==> config.mk <==
export PLATFORM = ihp-sg13g2
export DESIGN_NAME = mem_access_ctrl_flat
export DESIGN_NICKNAME = d
export VERILOG_FILES = /design/src/rtl/mem_access_ctrl_pkg.sv /design/src/rtl/mem_access_ctrl_if.sv /design/src/rtl/mem_access_ctrl_timeout_cnt.sv /design/src/rtl/mem_access_ctrl.sv /design/src/flat_wrapper.sv
export SDC_FILE = /design/constraint.sdc
export NUM_CORES = 1
export LEC_CHECK = 0
export BUFFER_PORTS_ARGS = -buffer_cell sg13g2_buf_2
export CAP_MARGIN = 40
export CORE_UTILIZATION = 51
export CTS_CLUSTER_SIZE = 8
export DETAILED_ROUTE_END_ITERATION = 16
export PLACE_DENSITY = 0.83
export SYNTH_ARGS = -nofsm -noshare
export SYNTH_HDL_FRONTEND = slang
export SYNTH_HIERARCHICAL = 1
export SYNTH_SLANG_ARGS = --single-unit
==> constraint.sdc <==
create_clock -name clk -period 1.35 [get_ports clk]
set_clock_uncertainty 0.2 [all_clocks]
set_input_delay 0.2025 -clock clk [delete_from_list [all_inputs] [get_ports clk]]
set_output_delay 0.2025 -clock clk [all_outputs]
set_load 0.005 [all_outputs]
==> src/rtl/mem_access_ctrl_pkg.sv <==
// Shared definitions for the MEM-stage access controller:
// FSM state encoding, EX/MEM M-field bit positions and the default timeout.
package mem_ctrl_pkg;

    typedef enum logic [1:0] {
        ST_IDLE = 2'd0,
        ST_WAIT = 2'd1,
        ST_DONE = 2'd2
    } mem_state_t;

    localparam int M_BRANCH = 2;
    localparam int M_READ   = 1;
    localparam int M_WRITE  = 0;

    localparam int DEFAULT_TIMEOUT = 15;

    // Branch bit does not touch memory; only MemRead/MemWrite start an access.
    function automatic logic is_mem_access(input logic [2:0] m);
        return m[M_READ] | m[M_WRITE];
    endfunction

endpackage

==> src/rtl/mem_access_ctrl_if.sv <==
// Memory-side request/ack bus between the access controller (master)
// and the data memory (slave).
interface mem_access_ctrl_if;
    logic        req;
    logic        we;
    logic [31:0] addr;
    logic [31:0] wdata;
    logic        ack;
    logic [31:0] rdata;

    modport master (output req, we, addr, wdata, input ack, rdata);
    modport slave  (input req, we, addr, wdata, output ack, rdata);
endinterface

==> src/rtl/mem_access_ctrl_timeout_cnt.sv <==
// WAIT-state watchdog: down-counter loaded with LIMIT-1 while idle,
// decremented while enabled; tc flags the LIMIT-th enabled cycle.
// Only built when MEM_ACCESS_TIMEOUT_EN is defined.
module mem_timeout_cnt
    import mem_ctrl_pkg::*;
#(
    parameter int LIMIT = DEFAULT_TIMEOUT
) (
    input  logic clk,
    input  logic rst,
    input  logic clear,
    input  logic enable,
    output logic tc
);

    localparam logic [7:0] LOAD = 8'(LIMIT - 1);

    logic [7:0] cnt_q;

    // Reload on clear, count down toward zero while the access is waiting.
    always_ff @(posedge clk) begin
        if (rst)
            cnt_q <= 8'd0;
        else if (clear)
            cnt_q <= LOAD;
        else if (enable && (cnt_q != 8'd0))
            cnt_q <= cnt_q - 8'd1;
    end

    assign tc = enable && (cnt_q == 8'd0);

endmodule

==> src/rtl/mem_access_ctrl.sv <==
// MEM-stage memory access controller: turns EX/MEM load/store requests
// into a held req/ack transaction and stalls the front of the pipeline
// until it completes.
// Optional: define MEM_ACCESS_TIMEOUT_EN to abort a WAIT that lasts
// TIMEOUT_CYCLES cycles without ack (err pulse, rdata_out cleared).
//
// state | meaning
// IDLE  | no access pending; a load/store stalls this cycle and is latched
// WAIT  | request held on the bus until ack (or timeout)
// DONE  | pipeline released; rdata_valid / err pulse for one cycle
module mem_access_ctrl
    import mem_ctrl_pkg::*;
#(
    parameter int TIMEOUT_CYCLES = DEFAULT_TIMEOUT
) (
    input  logic              clk,
    input  logic              rst,
    input  logic [2:0]        m_ctrl,
    input  logic [31:0]       alu_addr,
    input  logic [31:0]       wdata_in,
    mem_access_ctrl_if.master mem,
    output logic              stall,
    output logic [31:0]       rdata_out,
    output logic              rdata_valid,
    output logic              err
);

    if ((TIMEOUT_CYCLES < 1) || (TIMEOUT_CYCLES > 255)) begin : g_bad_timeout
        $error("TIMEOUT_CYCLES must lie in 1..255");
    end

    mem_state_t  state_q, state_d;
    logic        latch, capture, timeout_hit, tc;
    logic        we_q;
    logic [31:0] addr_q, wdata_q, rdata_q;

    // State register.
    always_ff @(posedge clk) begin
        if (rst)
            state_q <= ST_IDLE;
        else
            state_q <= state_d;
    end

    // Next state, stall and datapath strobes; ack only matters in WAIT.
    always_comb begin
        state_d     = state_q;
        stall       = 1'b0;
        latch       = 1'b0;
        capture     = 1'b0;
        timeout_hit = 1'b0;
        case (state_q)
            ST_IDLE: begin
                if (is_mem_access(m_ctrl)) begin
                    stall   = 1'b1;
                    latch   = 1'b1;
                    state_d = ST_WAIT;
                end
            end
            ST_WAIT: begin
                stall = 1'b1;
                if (mem.ack) begin
                    capture = 1'b1;
                    state_d = ST_DONE;
                end else if (tc) begin
                    timeout_hit = 1'b1;
                    state_d     = ST_DONE;
                end
            end
            ST_DONE: state_d = ST_IDLE;
            default: state_d = ST_IDLE;
        endcase
        if (rst)
            stall = 1'b0;
    end

    // Request fields latched on entry to WAIT; load data captured on ack.
    // Write wins when MemRead and MemWrite are both set.
    always_ff @(posedge clk) begin
        if (rst) begin
            we_q    <= 1'b0;
            addr_q  <= 32'd0;
            wdata_q <= 32'd0;
            rdata_q <= 32'd0;
        end else begin
            if (latch) begin
                we_q    <= m_ctrl[M_WRITE];
                addr_q  <= alu_addr;
                wdata_q <= wdata_in;
            end
            if (capture && !we_q)
                rdata_q <= mem.rdata;
            else if (timeout_hit)
                rdata_q <= 32'd0;
        end
    end

    assign mem.req   = (state_q == ST_WAIT);
    assign mem.we    = we_q;
    assign mem.addr  = addr_q;
    assign mem.wdata = wdata_q;
    assign rdata_out = rdata_q;

`ifdef MEM_ACCESS_TIMEOUT_EN
    logic to_q;

    mem_timeout_cnt #(.LIMIT(TIMEOUT_CYCLES)) u_timeout (
        .clk    (clk),
        .rst    (rst),
        .clear  (state_q != ST_WAIT),
        .enable (state_q == ST_WAIT),
        .tc     (tc)
    );

    // Remembers that the access now in DONE ended by timeout.
    always_ff @(posedge clk) begin
        if (rst)
            to_q <= 1'b0;
        else
            to_q <= timeout_hit;
    end

    assign err         = (state_q == ST_DONE) && to_q;
    assign rdata_valid = (state_q == ST_DONE) && !we_q && !to_q;
`else
    assign tc          = 1'b0;
    assign err         = 1'b0;
    assign rdata_valid = (state_q == ST_DONE) && !we_q;
`endif

endmodule

==> src/flat_wrapper.sv <==
// flat-port wrapper written by rule: the top's interface ports become plain ports
module mem_access_ctrl_flat import mem_ctrl_pkg::*;
#(
    parameter int TIMEOUT_CYCLES = DEFAULT_TIMEOUT
)
  (clk, rst, m_ctrl, alu_addr, wdata_in, stall, rdata_out, rdata_valid, err, mem_req, mem_we, mem_addr, mem_wdata, mem_ack, mem_rdata);
  mem_access_ctrl_if mem_i ();
  input  logic clk;
  input  logic rst;
  input  logic [2:0] m_ctrl;
  input  logic [31:0] alu_addr;
  input  logic [31:0] wdata_in;
  output logic stall;
  output logic [31:0] rdata_out;
  output logic rdata_valid;
  output logic err;
  output wire logic [$bits(mem_i.req)-1:0] mem_req;
  output wire logic [$bits(mem_i.we)-1:0] mem_we;
  output wire logic [$bits(mem_i.addr)-1:0] mem_addr;
  output wire logic [$bits(mem_i.wdata)-1:0] mem_wdata;
  input wire logic [$bits(mem_i.ack)-1:0] mem_ack;
  input wire logic [$bits(mem_i.rdata)-1:0] mem_rdata;
  assign mem_req = mem_i.req;
  assign mem_we = mem_i.we;
  assign mem_addr = mem_i.addr;
  assign mem_wdata = mem_i.wdata;
  assign mem_i.ack = mem_ack;
  assign mem_i.rdata = mem_rdata;
  mem_access_ctrl #(.TIMEOUT_CYCLES(TIMEOUT_CYCLES)) u_core (.clk(clk), .rst(rst), .m_ctrl(m_ctrl), .alu_addr(alu_addr), .wdata_in(wdata_in), .mem(mem_i), .stall(stall), .rdata_out(rdata_out), .rdata_valid(rdata_valid), .err(err));
endmodule
==> results of run 1 <==
-- worst max-delay path, cell delays in order, from the launching register on --
cell	delay, ns
dfrbpq_2	0.19
nor2_2	0.06
buf_2	0.09
nand2b_1	0.09
a21oi_2	0.07
buf_2	0.09
-- cell type report --
type	instances	area share, %
multi-input cells	302	26.60
flip-flops and latches	99	35.53
tie cells	100	5.313
inverters	4	0.1594
repair buffers	366	29.01
clock buffers	17	2.869
clock inverters	13	0.5180
-- final timing paths --
kind	end	slack, ns	cells after the start
max reg2reg	u_core/mem.we	0.06	6
min reg2reg	u_core/mem.addr[13]	0.18	2
min	u_core/mem.addr[29]	0.06	4
max	stall	0.03	5
-- per-stage QoR --
stage	util [%]	setup TNS, ns	setup slack, ns
2_1_floorplan	-	0	0.2041
3_3_place_gp	67.91	0	0.06071
3_5_place_dp	68.00	0	0.04239
4_1_cts	80.41	0	0.02074
5_1_grt	80.52	-0.04714	-0.04714
6_report	80.52	0	0.02501
-- cell usage in the layout (no fill, tap or decap) --
cell type / netlist / final
buf_2: 4 / 211
nor2b_1: 193 / 193
dlygate4sd3_1: 0 / 100
tiehi: 1 / 99
dfrbpq_1: 99 / 97
mux2_1: 94 / 94
buf_1: 19 / 54
buf_8: 10 / 17
inv_1: 4 / 17
nor3_1: 2 / 2
nand2b_1: 2 / 2
mux2_2: 2 / 2
a21oi_1: 3 / 2
dfrbpq_2: 0 / 2
buf_4: 0 / 1
nand2b_2: 1 / 1
nor2_1: 2 / 1
nor2_2: 0 / 1
a21oi_2: 0 / 1
nor3_2: 1 / 1
a21o_1: 1 / 1
nand2_1: 1 / 1
tielo: 1 / 1
-- repair_timing --
item / 4_1_cts / 5_1_grt
pin swaps: 0 / 2
hold endpoints to repair: 99 / 0
setup endpoints to repair: 1 / 3
setup buffers: 0 / 2
hold buffers: 100 / 0
resized for setup: 4 / 1
-- cell families after synthesis --
kind of cell / share of synthesized area (%)
flip-flops: 54.36
multiplexers: 19.56
other: 0.1627
AND/OR/NAND/NOR: 20.62
AO/OA/AOI/OAI: 0.4474
buffers and inverters: 4.840
-- power breakdown --
part / switching (mW) / total [mW] / internal (mW)
combinational: 0.398 / 1.11 / 0.713
clock: 0.736 / 1.66 / 0.923
sequential: 0.0763 / 4.31 / 4.23
-- cells in the mapped netlist --
cell type / instances
a21oi_1: 3
dfrbpq_1: 99
mux2_2: 2
nand2_1: 1
nand2b_2: 1
nor3_2: 1
mux2_1: 94
buf_2: 4
buf_8: 10
nor3_1: 2
nor2b_1: 193
nand2b_1: 2
buf_1: 19
tielo: 1
a21o_1: 1
tiehi: 1
nor2_1: 2
inv_1: 4
-- sequential cells by signal, summed over array words and instances (netlist names) --
register,count
u_core/state_q,2
u_core/mem.we,1
u_core/mem.addr,32
u_core/mem.wdata,32
u_core/rdata_out,32
-- metal layers --
metal	global-route usage, %	share of wire (%)
Metal2	30.75	57
Metal3	15.27	39
Metal4	0.6664	3.8
Metal5	0	0
==> results.py, run 1 <==
metrics = {
    "floorplan": {
        "rows": 34,
        "die_h_um": 167.3,
        "core_area_mm2": 0.01696,
        "taps": 0,
        "dieArea_mm2": 0.02798,
        "io-pin-count": 203,
        "die_w_um": 167.3,
        "start_util_pct": 52.59,
    },
    "logic_synthesis": {
        "synthTopCellsByArea": "dfrbpq_1 54%, nor2b_1 20%, mux2_1 19%",
        "syn_area_mm2": 0.008921,
        "synth_cell_type_count": 18,
        "ys_ff_latch": 99,
        "syn_area_per_cell_um2": 20.28,
        "yosys_warnings": 4,
        "synth_top_area_cell": "dfrbpq_1",
        "yosysSeqAreaShare_pct": 54.36,
        "netlist.area_leader.share_pct": 54.36,
        "syn_inst": 440,
    },
    "critical_path": {
        "start_kind": "register",
        "cp-end-kind": "output port",
        "crit_path_max_fanout": 3,
        "r2r-start": "u_core/state_q[0]",
        "crit_required_ns": 0.95,
        "arrival_ns": 0.92,
        "startpoint": "u_core/state_q[0]",
        "crit_type": "register to output port",
    },
    "routing": {
        "dr.pass1.iters": 4,
        "drcViolationCount": 0,
        "postRouteWirelength_um": 23530,
        "final_antenna_net_count": 0,
        "vias": 4511,
        "drt_iter0_markers": 176,
        "wl_metal2_um": 13470,
        "dr_wl_metal4_um": 893,
        "wl_metal3_um": 9159,
        "drt-wirelength-per-cell_um": 26.11,
        "via_per_inst": 5.007,
    },
    "final_layout": {
        "areaGrowthSynthToFinish_pct": 53.12,
        "drive_gt1_share_pct": 26.30,
        "multi_input_area_mm2": 0.003634,
        "fill_cells": 613,
        "regArea_mm2": 0.004854,
        "layout.cells.non_filler": 901,
        "fin_nets": 992,
        "final_area_mm2": 0.01366,
        "diodes": 0,
    },
    "clocking": {
        "htree_levels": 4,
        "cts_buffers": 17,
        "clockBufferDepth": 2,
        "cts_tree": "done",
        "cts.sinks": 99,
        "clk_pin_slew_worst_paths_ns": 0.03,
        "cts-root-buf": "buf_4",
        "clkLatencyLatePin_ns": 0.33,
    },
    "run_status": {
        "failed_checks": "max-fanout violations",
        "status": "finished, violations left",
    },
    "pwr": {
        "cellPowerDensity_mw_per_mm2": 518.1,
        "ir_drop_mv": 6.211,
        "leakage_nw": 336.5,
        "power_mw": 7.078,
    },
    "placement": {
        "io_buffers": 200,
        "routabilityCongestion": 0.5685,
        "dp_hpwl_um": 15580,
        "place_area_mm2": 0.01154,
        "post-place-cells": 769,
    },
    "global_route": {
        "grt_start_max_net_pins": 17,
        "grt-ovfl-total": 0,
        "grt_util_all_layers_pct": 11.18,
        "grt_pass1_vias": 4698,
        "antenna_found_initial": 0,
        "grt_pass1_wl_um": 34930,
    },
    "timing": {
        "max-slew-margin-rel_pct": 92.53,
        "worstMarginPinSlew_ns": 0.1874,
        "max_freq_mhz": 754.7,
        "period_share_pct": 98.15,
        "maxSlewViolCount": 0,
        "setup_viol": 0,
        "whs_ns": 0.06152,
        "drv_fanout": 1,
        "rsz0062_at_grt": "yes",
        "min_period_ns": 1.325,
        "finalHoldViolCount": 0,
    },
    "run": {
        "maxCapViolations": 0,
    },
    "hold_path": {
        "holdCritStartpoint": "rst",
        "hold_path_class": "input pin to register",
    },
}
(Power assumes the default switching activity.)
==> run 2, diff against run 1 <==
Settings changed: REMOVE_ABC_BUFFERS set to 1.
==> run 2 against run 1 <==
Effect of this change:
- the flow finishes with violations (max-fanout violations, negative setup slack)
- count of clock-buffer cells in the layout is the same
- utilization grew 0.61 points
- hold slack lost 0.046 ns
- first-iteration DRC count grew 32%
==> results.py, run 2 (synthesis results as in run 1) <==
metrics = {
    "routing": {
        "via_per_inst": 4.873,
        "postRouteWirelength_um": 23010,
        "drt_iter0_markers": 232,
        "final_antenna_net_count": 0,
        "drt-wirelength-per-cell_um": 25.53,
        "dr.pass1.iters": 4,
        "vias": 4391,
        "drcViolationCount": 0,
    },
    "placement": {
        "io_buffers": 200,
        "routabilityCongestion": 0.5863,
        "dp_hpwl_um": 15350,
        "place_area_mm2": 0.01159,
        "post-place-cells": 761,
    },
    "pwr": {
        "power_mw": 7.113,
        "leakage_nw": 336.1,
        "cellPowerDensity_mw_per_mm2": 516.8,
        "ir_drop_mv": 8.342,
    },
    "timing": {
        "max_freq_mhz": 729.8,
        "finalHoldViolCount": 0,
        "maxSlewViolCount": 0,
        "period_share_pct": 101.5,
        "max-slew-margin-rel_pct": 90.99,
        "worstMarginPinSlew_ns": 0.2259,
        "min_period_ns": 1.370,
        "setup_viol": 16,
        "fin_ws_ns": -0.02016,
        "rsz0062_at_grt": "yes",
        "whs_ns": 0.01563,
        "drv_fanout": 1,
    },
    "final_layout": {
        "fin_util_pct": 81.13,
        "drive_gt1_share_pct": 27.41,
        "areaGrowthSynthToFinish_pct": 54.28,
        "final_common_cell": "buf_2",
        "diodes": 0,
        "fin_nets": 992,
        "final_area_mm2": 0.01376,
        "layout.cells.non_filler": 901,
        "final_cell_mix": "212 x buf_2, 193 x nor2b_1, 99 x dlygate4sd3_1, 99 x tiehi, 97 x dfrbpq_1",
    },
    "run_status": {
        "status": "finished, violations left",
        "failed_checks": "max-fanout violations, negative setup slack",
    },
    "clocking": {
        "cts_buffers": 17,
        "cts-root-buf": "buf_4",
        "cts_tree": "done",
        "clkLatencyLatePin_ns": 0.33,
        "cts.sinks": 99,
        "clk_pin_slew_worst_paths_ns": 0.04,
        "htree_levels": 4,
        "clockBufferDepth": 2,
    },
    "floorplan": {
        "die_w_um": 167.3,
        "io-pin-count": 203,
        "rows": 34,
        "core_area_mm2": 0.01696,
        "taps": 0,
        "die_h_um": 167.3,
        "start_util_pct": 52.59,
        "dieArea_mm2": 0.02798,
    },
    "global_route": {
        "grt_pass1_wl_um": 34370,
        "grt_util_all_layers_pct": 11.00,
        "grt-ovfl-total": 0,
        "grt_start_max_net_pins": 17,
        "grt_pass1_vias": 4654,
        "antenna_found_initial": 0,
    },
    "critical_path": {
        "start_kind": "register",
        "crit_path_max_fanout": 8,
        "crit_type": "register to register",
        "arrival_ns": 1.39,
        "ff2ff_setup_slack_ns": -0.02,
        "crit_required_ns": 1.37,
        "cp-end-kind": "register",
    },
    "hold_path": {
        "hold_path_class": "input pin to register",
    },
    "run": {
        "maxCapViolations": 0,
    },
}
-- run 2: what timing repair did --
item / 4_1_cts / 5_1_grt
setup buffers: 1 / 10
gates resized for setup: 4 / 2
endpoints found under the hold margin: 99 / 0
endpoints found under the setup margin: 1 / 53
pin swaps: 0 / 3
hold buffers: 99 / 0
cloned: 0 / 0
-- run 2: routing by layer --
metal	vias up	track usage [%]	routed length, µm
Metal1	2304	-	-
Metal2	1968	29.52	12820
Metal3	119	15.79	9503
Metal4	0	0.3739	682
Metal5	-	0	0
-- run 2: power by group --
group / internal, mW / total, mW / switching, mW
Combinational: 0.732 / 1.13 / 0.396
Sequential: 4.23 / 4.31 / 0.0777
Clock: 0.923 / 1.68 / 0.752
Total: 5.89 / 7.11 / 1.23
-- run 2: metrics by stage --
stage	TNS, ns	setup slack [ns]
floorplan	-118.24	-1.668
global placement	0	0.03752
detailed placement	0	0.02555
CTS	0	0.006808
global route	-1.407	-0.06838
finish	-0.1601	-0.02016
-- run 2: final cells by class --
cell class	instances	area, µm²
inverters	4	21.77
repair buffers	366	4066
clock buffers	17	391.9
multi-input cells	302	3634
clock inverters	13	70.76
tie cells	100	725.8
flip-flops and latches	99	4854
fillers	589	3201
-- run 2: final timing paths --
check | cells past startpoint | end | start
max | 6 | u_core/rdata_out[14] | u_core/state_q[1]
min | 4 | u_core/rdata_out[7] | rst
max reg2reg | 6 | u_core/rdata_out[14] | u_core/state_q[1]
min reg2reg | 2 | u_core/mem.addr[23] | u_core/mem.addr[23]
-- run 2: worst max-delay path, cell delays in order, from the launching register on --
cell and delay (ns):
dfrbpq_2 0.19, buf_1 0.07, nand2b_2 0.15, nor3_2 0.18, buf_2 0.15, buf_4 0.14
mux2_1 0.18
==> run 3, diff against run 2 <==
Settings changed: ABC_AREA set to 1, PLACE_DENSITY 0.83 to 0.82.
==> run 3 against run 2 <==
Effect of this change:
- the run ends with max-fanout violations unresolved
- non-clock buffer count increased by 19
- first-iteration DRC count up 34%
- register-to-register slack better by 0.11 ns
- hold slack better by 0.080 ns
- final area increased by 3.1%
- routed wire length increased by 12%
- clock power hardly changed
- power increased by 3.2%
- largest cell class unchanged
==> results.py, run 3 <==
metrics = {
    "clocking": {
        "clkLatencyLatePin_ns": 0.33,
        "cts_tree": "done",
        "clk_pin_slew_worst_paths_ns": 0.04,
        "cts.sinks": 99,
        "clockBufferDepth": 2,
        "cts_buffers": 17,
        "cts-root-buf": "buf_4",
        "htree_levels": 4,
    },
    "critical_path": {
        "crit_required_ns": 0.95,
        "cpPeakStageDelay_ns": 0.20,
        "r2r-end": "u_core/rdata_out[30]",
        "crit_type": "register to output port",
        "start_kind": "register",
        "r2r-start": "u_core/state_q[0]",
        "crit_path_max_fanout": 4,
        "cp-end-kind": "output port",
        "crit_path_cell_trace": "inv_2 > nor2_2 > buf_8 > inv_4 > a21oi_2 > buf_2",
        "critPathSlowestCell": "dfrbpq_2",
        "r2r_cells": 9,
        "arrival_ns": 0.91,
        "ff2ff_setup_slack_ns": 0.09,
    },
    "routing": {
        "dr.pass1.iters": 4,
        "drt_iter0_markers": 311,
        "vias": 5484,
        "drcViolationCount": 0,
        "final_antenna_net_count": 0,
        "drt-wirelength-per-cell_um": 22.99,
        "postRouteWirelength_um": 25660,
        "via_per_inst": 4.914,
    },
    "final_layout": {
        "fin_util_pct": 79.23,
        "diodes": 0,
        "drive_gt1_share_pct": 29.03,
        "final_common_cell": "buf_2",
        "fin_nets": 1207,
        "regArea_mm2": 0.004854,
        "fill_cells": 711,
        "final_cell_mix": "222 x buf_2, 132 x nor2_1, 113 x inv_1",
        "multi_input_area_mm2": 0.003313,
        "areaGrowthSynthToFinish_pct": 51.23,
    },
    "logic_synthesis": {
        "yosys_warnings": 4,
        "synth_cell_type_count": 19,
        "netlist.area_leader.share_pct": 51.69,
        "ys_ff_latch": 99,
        "yosys_most_used_dff": "dfrbpq_1",
        "syn_area_per_cell_um2": 14.52,
        "synth_top_area_cell": "dfrbpq_1",
        "syn_inst": 646,
        "ys_top_cells_by_count": "133 x nor2_1, 102 x inv_1, 100 x nand2_1, 99 x dfrbpq_1, 96 x nand3_1",
        "synthTopCellsByArea": "dfrbpq_1 52%, nor2_1 10%, nand3_1 9.3%",
        "syn_area_mm2": 0.009382,
        "synth.most_common_cell": "nor2_1",
        "yosysSeqAreaShare_pct": 51.69,
    },
    "hold_path": {
        "hold_path_depth": 7,
        "holdCritStartpoint": "m_ctrl[1]",
        "hold_end": "u_core/mem.addr[12]",
        "hold_path_class": "input pin to register",
    },
    "timing": {
        "rsz0062_at_grt": "yes",
        "worstMarginPinSlew_ns": 0.1865,
        "drv_fanout": 1,
        "maxSlewViolCount": 0,
        "period_share_pct": 97.41,
        "max-slew-margin-rel_pct": 92.56,
        "setup_viol": 0,
        "min_period_ns": 1.315,
        "tns_ns": 0,
        "finalHoldViolCount": 0,
        "max_freq_mhz": 760.4,
    },
    "placement": {
        "io_buffers": 200,
        "routabilityCongestion": 0.5701,
        "dp_hpwl_um": 16820,
    },
    "floorplan": {
        "start_util_pct": 52.39,
        "rows": 35,
        "io-pin-count": 203,
        "taps": 0,
        "core_area_mm2": 0.01791,
        "die_h_um": 170.6,
        "dieArea_mm2": 0.02912,
        "die_w_um": 170.6,
    },
    "global_route": {
        "grt_start_max_net_pins": 17,
        "antenna_found_initial": 0,
        "grt_util_all_layers_pct": 11.90,
        "grt_pass1_wl_um": 39000,
        "grt_pass1_vias": 5574,
        "grt-ovfl-total": 0,
    },
    "pwr": {
        "ir_drop_mv": 8.675,
        "leakage_nw": 355.1,
        "cellPowerDensity_mw_per_mm2": 517.3,
    },
    "run": {
        "maxCapViolations": 0,
    },
    "run_status": {
        "failed_checks": "max-fanout violations",
        "status": "finished, violations left",
    },
}
==> run 3: cell count changes in the layout (fill, tap and decap cells not counted), moves of 6 or more <==
cell	before	now
nor2_2	1	63
nor2_1	1	132
mux2_1	94	0
buf_2	212	222
nand3_1	0	96
nor2b_1	193	0
nand2_1	1	100
buf_1	45	51
inv_1	17	113
==> run 3: worst max-delay path, delay by kind of cell, from the launching register on <==
kind            cells  cell delay [ns]
buf+inv             4             0.26
flops               1             0.20
simple gates        1             0.07
compound gates      1             0.06
==> run 3: cell families after synthesis <==
| logic type | share of synthesized area, % |
|---|---|
| flops | 51.69 |
| compound gates | 0.2901 |
| simple gates | 34.91 |
| buf+inv | 12.96 |
| other cells | 0.1547 |
==> run 3: area by class of cell <==
cell class / count / area share (%)
Clock buffer: 17 / 2.762
Inverter: 104 / 4.092
Clock inverter: 13 / 0.4987
Multi-Input combinational cell: 398 / 23.35
Timing Repair Buffer: 385 / 29.97
Tie cell: 100 / 5.115
Sequential cell: 99 / 34.21
==> run 3: metal layers <==
layer / routed length (µm) / track usage [%] / vias up / share of wire, %
Metal1: - / - / 2835 / -
Metal2: 13580 / 30.28 / 2477 / 53
Metal3: 10920 / 17.82 / 172 / 43
Metal4: 1148 / 0.9219 / 0 / 4.5
Metal5: 0 / 0 / - / 0
==> run 3: stage by stage <==
stage / std cells / setup WS, ns / total power, mW / area (µm²) / hold WS [ns]
after floorplan: 701 / -0.7411 / 4.889 / 9451 / 0.05522
after global placement: 978 / 0.1001 / 5.395 / 11950 / 0.09521
after detailed placement: 978 / 0.07523 / 5.428 / 11950 / 0.09722
after CTS: 1114 / 0.002059 / 7.291 / 14100 / 0.08307
after global routing: 1116 / -0.03355 / 7.636 / 14190 / 0.09576
final: 1116 / 0.03492 / 7.340 / 14190 / 0.09529
==> run 3: worst max-delay path by stage <==
stage / from / end
2_1_floorplan: u_core/state_q[0] / u_core/rdata_out[0]
6_report: u_core/state_q[0] / stall
5_1_grt: u_core/state_q[0] / stall
4_1_cts: u_core/state_q[0] / stall
3_5_place_dp: m_ctrl[0] / u_core/mem.wdata[22]
3_3_place_gp: mem_ack / u_core/rdata_out[12]
==> run 3: repair_timing <==
action	CTS	global route
setup buffers	7	2
gates resized for setup	5	22
hold endpoints to repair	99	0
pin swaps	4	4
hold buffers	99	0
setup endpoints to repair	2	51
==> run 3: power breakdown <==
| group | switching (mW) | internal (mW) |
|---|---|---|
| Sequential | 0.101 | 4.29 |
| Clock | 0.754 | 0.923 |
| Combinational | 0.621 | 0.648 |
| Total | 1.48 | 5.86 |
